### src/rtl/mul_div_writeback_unit.sv
// Iterative unsigned multiply/divide unit with a single register-file write-back per operation.
// One operand bit is processed per clock. One operation is in flight at a time.
module mul_div_writeback_unit #(
  parameter int unsigned WIDTH = 32,
  parameter int unsigned AW    = 5,
  parameter int unsigned CNT_W = 6
) (
  input  logic             Clk,
  input  logic             Rst,
  input  logic             Start,
  input  logic [1:0]       Op,
  input  logic [WIDTH-1:0] AData,
  input  logic [WIDTH-1:0] BData,
  input  logic [AW-1:0]    DestAddr,
  output logic             Busy,
  output logic             Done,
  output logic             DivByZero,
  output logic [WIDTH-1:0] WriteRegData,
  output logic [AW-1:0]    WriteRegAddr,
  output logic             WRF
);

  typedef enum logic [1:0] {IDLE, MUL, DIV, WB} state_e;

  state_e             state_q, state_d;
  logic [2*WIDTH-1:0] acc_q, acc_d;
  logic [WIDTH-1:0]   a_q, a_d, b_q, b_d;
  logic               sel_hi_q, sel_hi_d;
  logic [AW-1:0]      dest_q, dest_d;
  logic [CNT_W-1:0]   cnt_q, cnt_d;
  logic               busy_q, busy_d, done_q, done_d, dbz_q, dbz_d, wrf_q, wrf_d;
  logic [WIDTH-1:0]   wdata_q, wdata_d;
  logic [AW-1:0]      waddr_q, waddr_d;

  logic [WIDTH:0]     mul_sum_c, div_shift_c, div_trial_c;
  logic [2*WIDTH-1:0] mul_step_c, div_step_c;
  logic               last_c;

  // Datapath steps: acc holds {partial product, multiplier} or {remainder, dividend/quotient}.
  always_comb begin
    mul_sum_c   = {1'b0, acc_q[2*WIDTH-1:WIDTH]} + (acc_q[0] ? {1'b0, a_q} : {(WIDTH+1){1'b0}});
    mul_step_c  = {mul_sum_c, acc_q[WIDTH-1:1]};
    div_shift_c = {acc_q[2*WIDTH-1:WIDTH], acc_q[WIDTH-1]};
    div_trial_c = div_shift_c - {1'b0, b_q};
    div_step_c  = div_trial_c[WIDTH]
                ? {div_shift_c[WIDTH-1:0], acc_q[WIDTH-2:0], 1'b0}
                : {div_trial_c[WIDTH-1:0], acc_q[WIDTH-2:0], 1'b1};
    last_c      = (cnt_q == CNT_W'(WIDTH - 1));
  end

  // Next-state and registered-output logic.
  always_comb begin
    state_d  = state_q;
    acc_d    = acc_q;
    a_d      = a_q;
    b_d      = b_q;
    sel_hi_d = sel_hi_q;
    dest_d   = dest_q;
    cnt_d    = cnt_q;
    dbz_d    = dbz_q;
    wdata_d  = wdata_q;
    waddr_d  = waddr_q;
    wrf_d    = 1'b0;
    done_d   = 1'b0;

    unique case (state_q)
      IDLE: begin
        if (Start) begin
          a_d      = AData;
          b_d      = BData;
          sel_hi_d = Op[0];
          dest_d   = DestAddr;
          cnt_d    = '0;
          dbz_d    = Op[1] && (BData == '0);
          acc_d    = {{WIDTH{1'b0}}, (Op[1] ? AData : BData)};
          state_d  = Op[1] ? DIV : MUL;
        end
      end
      MUL: begin
        acc_d = mul_step_c;
        cnt_d = cnt_q + CNT_W'(1);
        if (last_c) begin
          state_d = WB;
          wrf_d   = 1'b1;
          done_d  = 1'b1;
          waddr_d = dest_q;
          wdata_d = sel_hi_q ? mul_step_c[2*WIDTH-1:WIDTH] : mul_step_c[WIDTH-1:0];
        end
      end
      DIV: begin
        // A zero divisor skips the iterations and writes the saturated results.
        if (b_q == '0) begin
          state_d = WB;
          wrf_d   = 1'b1;
          done_d  = 1'b1;
          waddr_d = dest_q;
          wdata_d = sel_hi_q ? a_q : {WIDTH{1'b1}};
        end else begin
          acc_d = div_step_c;
          cnt_d = cnt_q + CNT_W'(1);
          if (last_c) begin
            state_d = WB;
            wrf_d   = 1'b1;
            done_d  = 1'b1;
            waddr_d = dest_q;
            wdata_d = sel_hi_q ? div_step_c[2*WIDTH-1:WIDTH] : div_step_c[WIDTH-1:0];
          end
        end
      end
      WB:      state_d = IDLE;
      default: state_d = IDLE;
    endcase

    busy_d = (state_d != IDLE);
  end

  always_ff @(posedge Clk or posedge Rst) begin
    if (Rst) begin
      state_q  <= IDLE;
      acc_q    <= '0;
      a_q      <= '0;
      b_q      <= '0;
      sel_hi_q <= 1'b0;
      dest_q   <= '0;
      cnt_q    <= '0;
      busy_q   <= 1'b0;
      done_q   <= 1'b0;
      dbz_q    <= 1'b0;
      wrf_q    <= 1'b0;
      wdata_q  <= '0;
      waddr_q  <= '0;
    end else begin
      state_q  <= state_d;
      acc_q    <= acc_d;
      a_q      <= a_d;
      b_q      <= b_d;
      sel_hi_q <= sel_hi_d;
      dest_q   <= dest_d;
      cnt_q    <= cnt_d;
      busy_q   <= busy_d;
      done_q   <= done_d;
      dbz_q    <= dbz_d;
      wrf_q    <= wrf_d;
      wdata_q  <= wdata_d;
      waddr_q  <= waddr_d;
    end
  end

  assign Busy         = busy_q;
  assign Done         = done_q;
  assign DivByZero    = dbz_q;
  assign WriteRegData = wdata_q;
  assign WriteRegAddr = waddr_q;
  assign WRF          = wrf_q;

endmodule

### config.mk
export PLATFORM = asap7
export DESIGN_NAME = mul_div_writeback_unit
export DESIGN_NICKNAME = d
export VERILOG_FILES = /design/src/rtl/mul_div_writeback_unit.sv
export SDC_FILE = /design/constraint.sdc
export NUM_CORES = 1
export LEC_CHECK = 0
export ABC_CLOCK_PERIOD_IN_PS = 630
export BUFFER_PORTS_ARGS = -buffer_cell BUFx3_ASAP7_75t_R
export CORE_AREA = 2 2 23.9 24.1
export CORNER = BC
export DETAILED_ROUTE_END_ITERATION = 8
export DIE_AREA = 0 0 25.9 26.1
export GPL_ROUTABILITY_DRIVEN = 0
export MAX_ROUTING_LAYER = M5
export PLACE_DENSITY = 0.7
export SYNTH_ARGS = -nofsm -noshare
export SYNTH_HDL_FRONTEND = slang
export SYNTH_SLANG_ARGS = --single-unit
### constraint.sdc
# times in ps, capacitances in fF
create_clock -name Clk -period 630 [get_ports Clk]
set_clock_uncertainty 10 [all_clocks]
set_input_delay 31.5 -clock Clk [delete_from_list [all_inputs] [get_ports Clk]]
set_output_delay 31.5 -clock Clk [all_outputs]
set_load 1 [all_outputs]
==> impl_results.md <==
* Outcome: completed
* Yosys cell types at 46
* Post-Synthesis Cells at 1,901
* Crit path launch type: register
* Crit path cell chain: INVx1 -> AND2x2 -> NAND2x1 -> AND2x2 -> INVx1 -> OA211x2 -> OA21x2 -> AO21x1
* Synth Register Bits at 182
* Setup tns final at 0 ps
* Vias in the first global route at 18,218
* Area after DPL at 257 um^2
* Clock buffer depth at 2
* Worst Setup Path Type: register to register
* Slew Viols, Final at 0
* Wire length per cell at 2.92 um
* Setup Viol. Count Final at 0
* # DRC at 0
* Seq/Total Area, Yosys at 0.281
* Final #Nets at 2,368
* Fin cells at 2,467
* Starting Density at 0.515
* IO buf count at 114
* Via count at 20,904
* Async set or reset register ratio after synthesis at 1.00
* Busiest grt layer: M2
* Period utilization at 0.820
* Syn_area_per_cell at 0.129 um^2
* Root Buffer: BUFx8
* GR Util M3 at 0.252
* Post-layout util at 0.591
* Register area at 69.0 um^2
* Clock sink total at 182
* Slowest cell on crit path: DFFASRHQNx1
* Post-Route WL at 7210 um
* Maxcap violations at 0
* Cell Area, Synth at 246 um^2
* CP max FO at 32
* Syn-to-layout area delta at 14.9%
* RSZ-0062 raised after global routing: false
* First-pass GRT wire length at 10,600 um
* HP Class: input pin to register
* Largest net degree at the start of global routing at 97
* H-tree Lvls at 4
* DRT antenna net count at 0
* Crit path arrival time at 561 ps
* Slew margin rel. at 0.134
* Clk pin slew, worst setup/hold paths at 13 ps
* Die Wd at 25.9 um
* Final min period at 517 ps
* Multi-input gate area at 158 um^2
* Global Route M4 Usage at 0.0424
* Core area at 477 um^2
* GRT Util Overall at 0.163
* Post_cts resized at 0
* CP peak stage delay at 89 ps
* Main synth FF type: DFFASRHQNx1
* Critical Path RT at 674 ps
* Synth warn at 1
* Placed Cells at 2,205
* IO Count at 115
* Max Freq at 1930 MHz
* Worst skew pair latency at 66 ps
* Placed wire-length estimate at 4990 um
* Die Ht at 26.1 um
* Grt ovf at 0
* CP Capture Type: register
* Drt initial violations at 649
* Num CTS Buffers at 17
* Post-Layout Inst Area at 282 um^2
* Power density over the cells at 19,700 nW/um^2
* Die area at 676 um^2
* Fillers at 2,488
* Number of diodes at 0
* CTS tree: done
* Drt pass-1 iters at 6
* Pleak at 168 nW
* Global-route track usage on M2 at 0.286
* Core Rows at 81
* Vias/cell at 8.47
* Fraction of layout cells with a size suffix above 1 at 0.452
* Worst slew pin tran at 277 ps
* Hold Vio Cnt, Final at 0
* Max VDD drop at 6.40 mV
* Setup Buffers After CTS at 0
worst max-delay path, delay by kind of cell, from the launching register on:
family / cells / cell delay (ps)
simple gates: 3 / 185
buf+inv: 2 / 104
compound gates: 3 / 97
flops: 1 / 89
sequential cells by signal (all words and copies together) (netlist names), 2 cells and up:
register / flops
cnt_q: 6
dest_q: 5
acc_q: 64
WriteRegAddr: 5
state_q: 2
WriteRegData: 32
b_q: 32
a_q: 32
metrics by stage:
step / setup WS, ps / total power [mW] / hold slack, ps
global placement: 147 / 4.85 / 30.5
CTS: 124 / 5.49 / 0.0621
finish: 113 / 5.57 / 1.70
global route: 111 / 5.71 / 0.265
detailed placement: 137 / 4.87 / 31.3
floorplan: 137 / 4.52 / 26.4
repair_timing:
item | 4_1_cts | 5_1_grt
hold buffers | 218 | 10
hold endpoints to repair | 98 | 42
setup endpoints to repair | 0 | 0
cell usage after synthesis (4+ instances only):
cell | number | area share
OA211x2 | 70 | 0.033
OA21x2 | 173 | 0.072
AOI21x1 | 90 | 0.043
BUFx6f | 7 | 0.0042
OR3x1 | 78 | 0.028
NAND3x1 | 5 | 0.0033
OA22x2 | 27 | 0.016
AND3x1 | 56 | 0.020
XNOR2x2 | 126 | 0.082
INVx1 | 120 | 0.021
BUFx2 | 138 | 0.041
INVx2 | 5 | 0.0012
OAI21x1 | 40 | 0.019
OR4x1 | 32 | 0.013
OR2x2 | 63 | 0.022
AOI211x1 | 7 | 0.0050
DFFASRHQNx1 | 182 | 0.28
NAND2x1 | 153 | 0.055
OA33x2 | 4 | 0.0024
AND4x1 | 30 | 0.012
MAJx2 | 26 | 0.014
XOR2x2 | 6 | 0.0039
AOI221x1 | 5 | 0.0042
OR5x1 | 18 | 0.0085
AO22x1 | 19 | 0.010
AND2x2 | 135 | 0.048
XNOR2x1 | 23 | 0.016
BUFx3 | 24 | 0.0085
AO21x1 | 95 | 0.034
NOR2x1 | 37 | 0.013
AOI22x1 | 18 | 0.011
AO32x1 | 14 | 0.0066
AO221x1 | 53 | 0.031
routing by layer:
layer	part of all wire	wire length [um]
M2	0.34	2440
M3	0.49	3510
M4	0.14	1040
M5	0.029	210
M6	0	0
M7	0	0
area by class of cell:
| type | instances | share of cell area |
|---|---|---|
| Inverter | 125 | 0.0198 |
| Tap cell | 162 | 0.0167 |
| Sequential cell | 182 | 0.245 |
| Clock buffer | 20 | 0.0207 |
| Tie cell | 182 | 0.0282 |
| Clock inverter | 12 | 0.00837 |
| Multi-Input combinational cell | 1424 | 0.560 |
| Timing Repair Buffer | 360 | 0.102 |
path summary, 6_finish.rpt:
| check | from | end | slack (ps) | cells after the start |
|---|---|---|---|---|
| setup / recovery | state_q[0]$_DFF_PP0_ | WriteRegData[18]$_DFFE_PP0P_ | 113 | 8 |
| hold / removal | AData[20] | a_q[20]$_DFFE_PP0P_ | 2 | 4 |
| setup reg to reg | state_q[0]$_DFF_PP0_ | WriteRegData[18]$_DFFE_PP0P_ | 113 | 8 |
| hold reg to reg | WriteRegData[0]$_DFFE_PP0P_ | WriteRegData[0]$_DFFE_PP0P_ | 31 | 1 |
| max in group asynchronous | Rst | WriteRegData[17]$_DFFE_PP0P_ | 467 | 7 |
| min in group asynchronous | Rst | b_q[27]$_DFFE_PP0P_ | 6 | 5 |
power breakdown:
part / leakage [nW] / switching (mW) / total (mW) / internal (mW)
clock: 6.92 / 0.214 / 0.497 / 0.283
combinational: 140 / 1.75 / 3.86 / 2.11
sequential: 21.2 / 0.477 / 1.21 / 0.730
layout by cell type, fill, tap and decap left out, types with 27 or more instances in the layout:
master	n
AO221x1	53
OR3x1	77
AND3x1	56
OA21x2	173
AO21x1	95
TIEHIx1	182
NOR2x1	37
BUFx3	127
OA22x2	27
XNOR2x2	126
OAI21x1	40
INVx1	118
AND2x2	135
OR2x2	63
OA211x2	70
AOI21x1	90
AND4x1	30
DFFASRHQNx1	182
BUFx2	229
NAND2x1	153
OR4x1	32
cells by family (layout without fill, tap and decap cells):
logic type | after synthesis | in the layout | synth area share
adder cells (fa/ha/maj) | 28 | 28 | 0.0156
other | 1 | 182 | 0.000178
flip-flops | 182 | 182 | 0.281
XOR/XNOR | 157 | 157 | 0.104
AND/OR/NAND/NOR | 612 | 612 | 0.226
AO/OA/AOI/OAI | 627 | 627 | 0.297
buffers and inverters | 294 | 517 | 0.0762
Note: power is estimated with default switching activity, not from simulation.
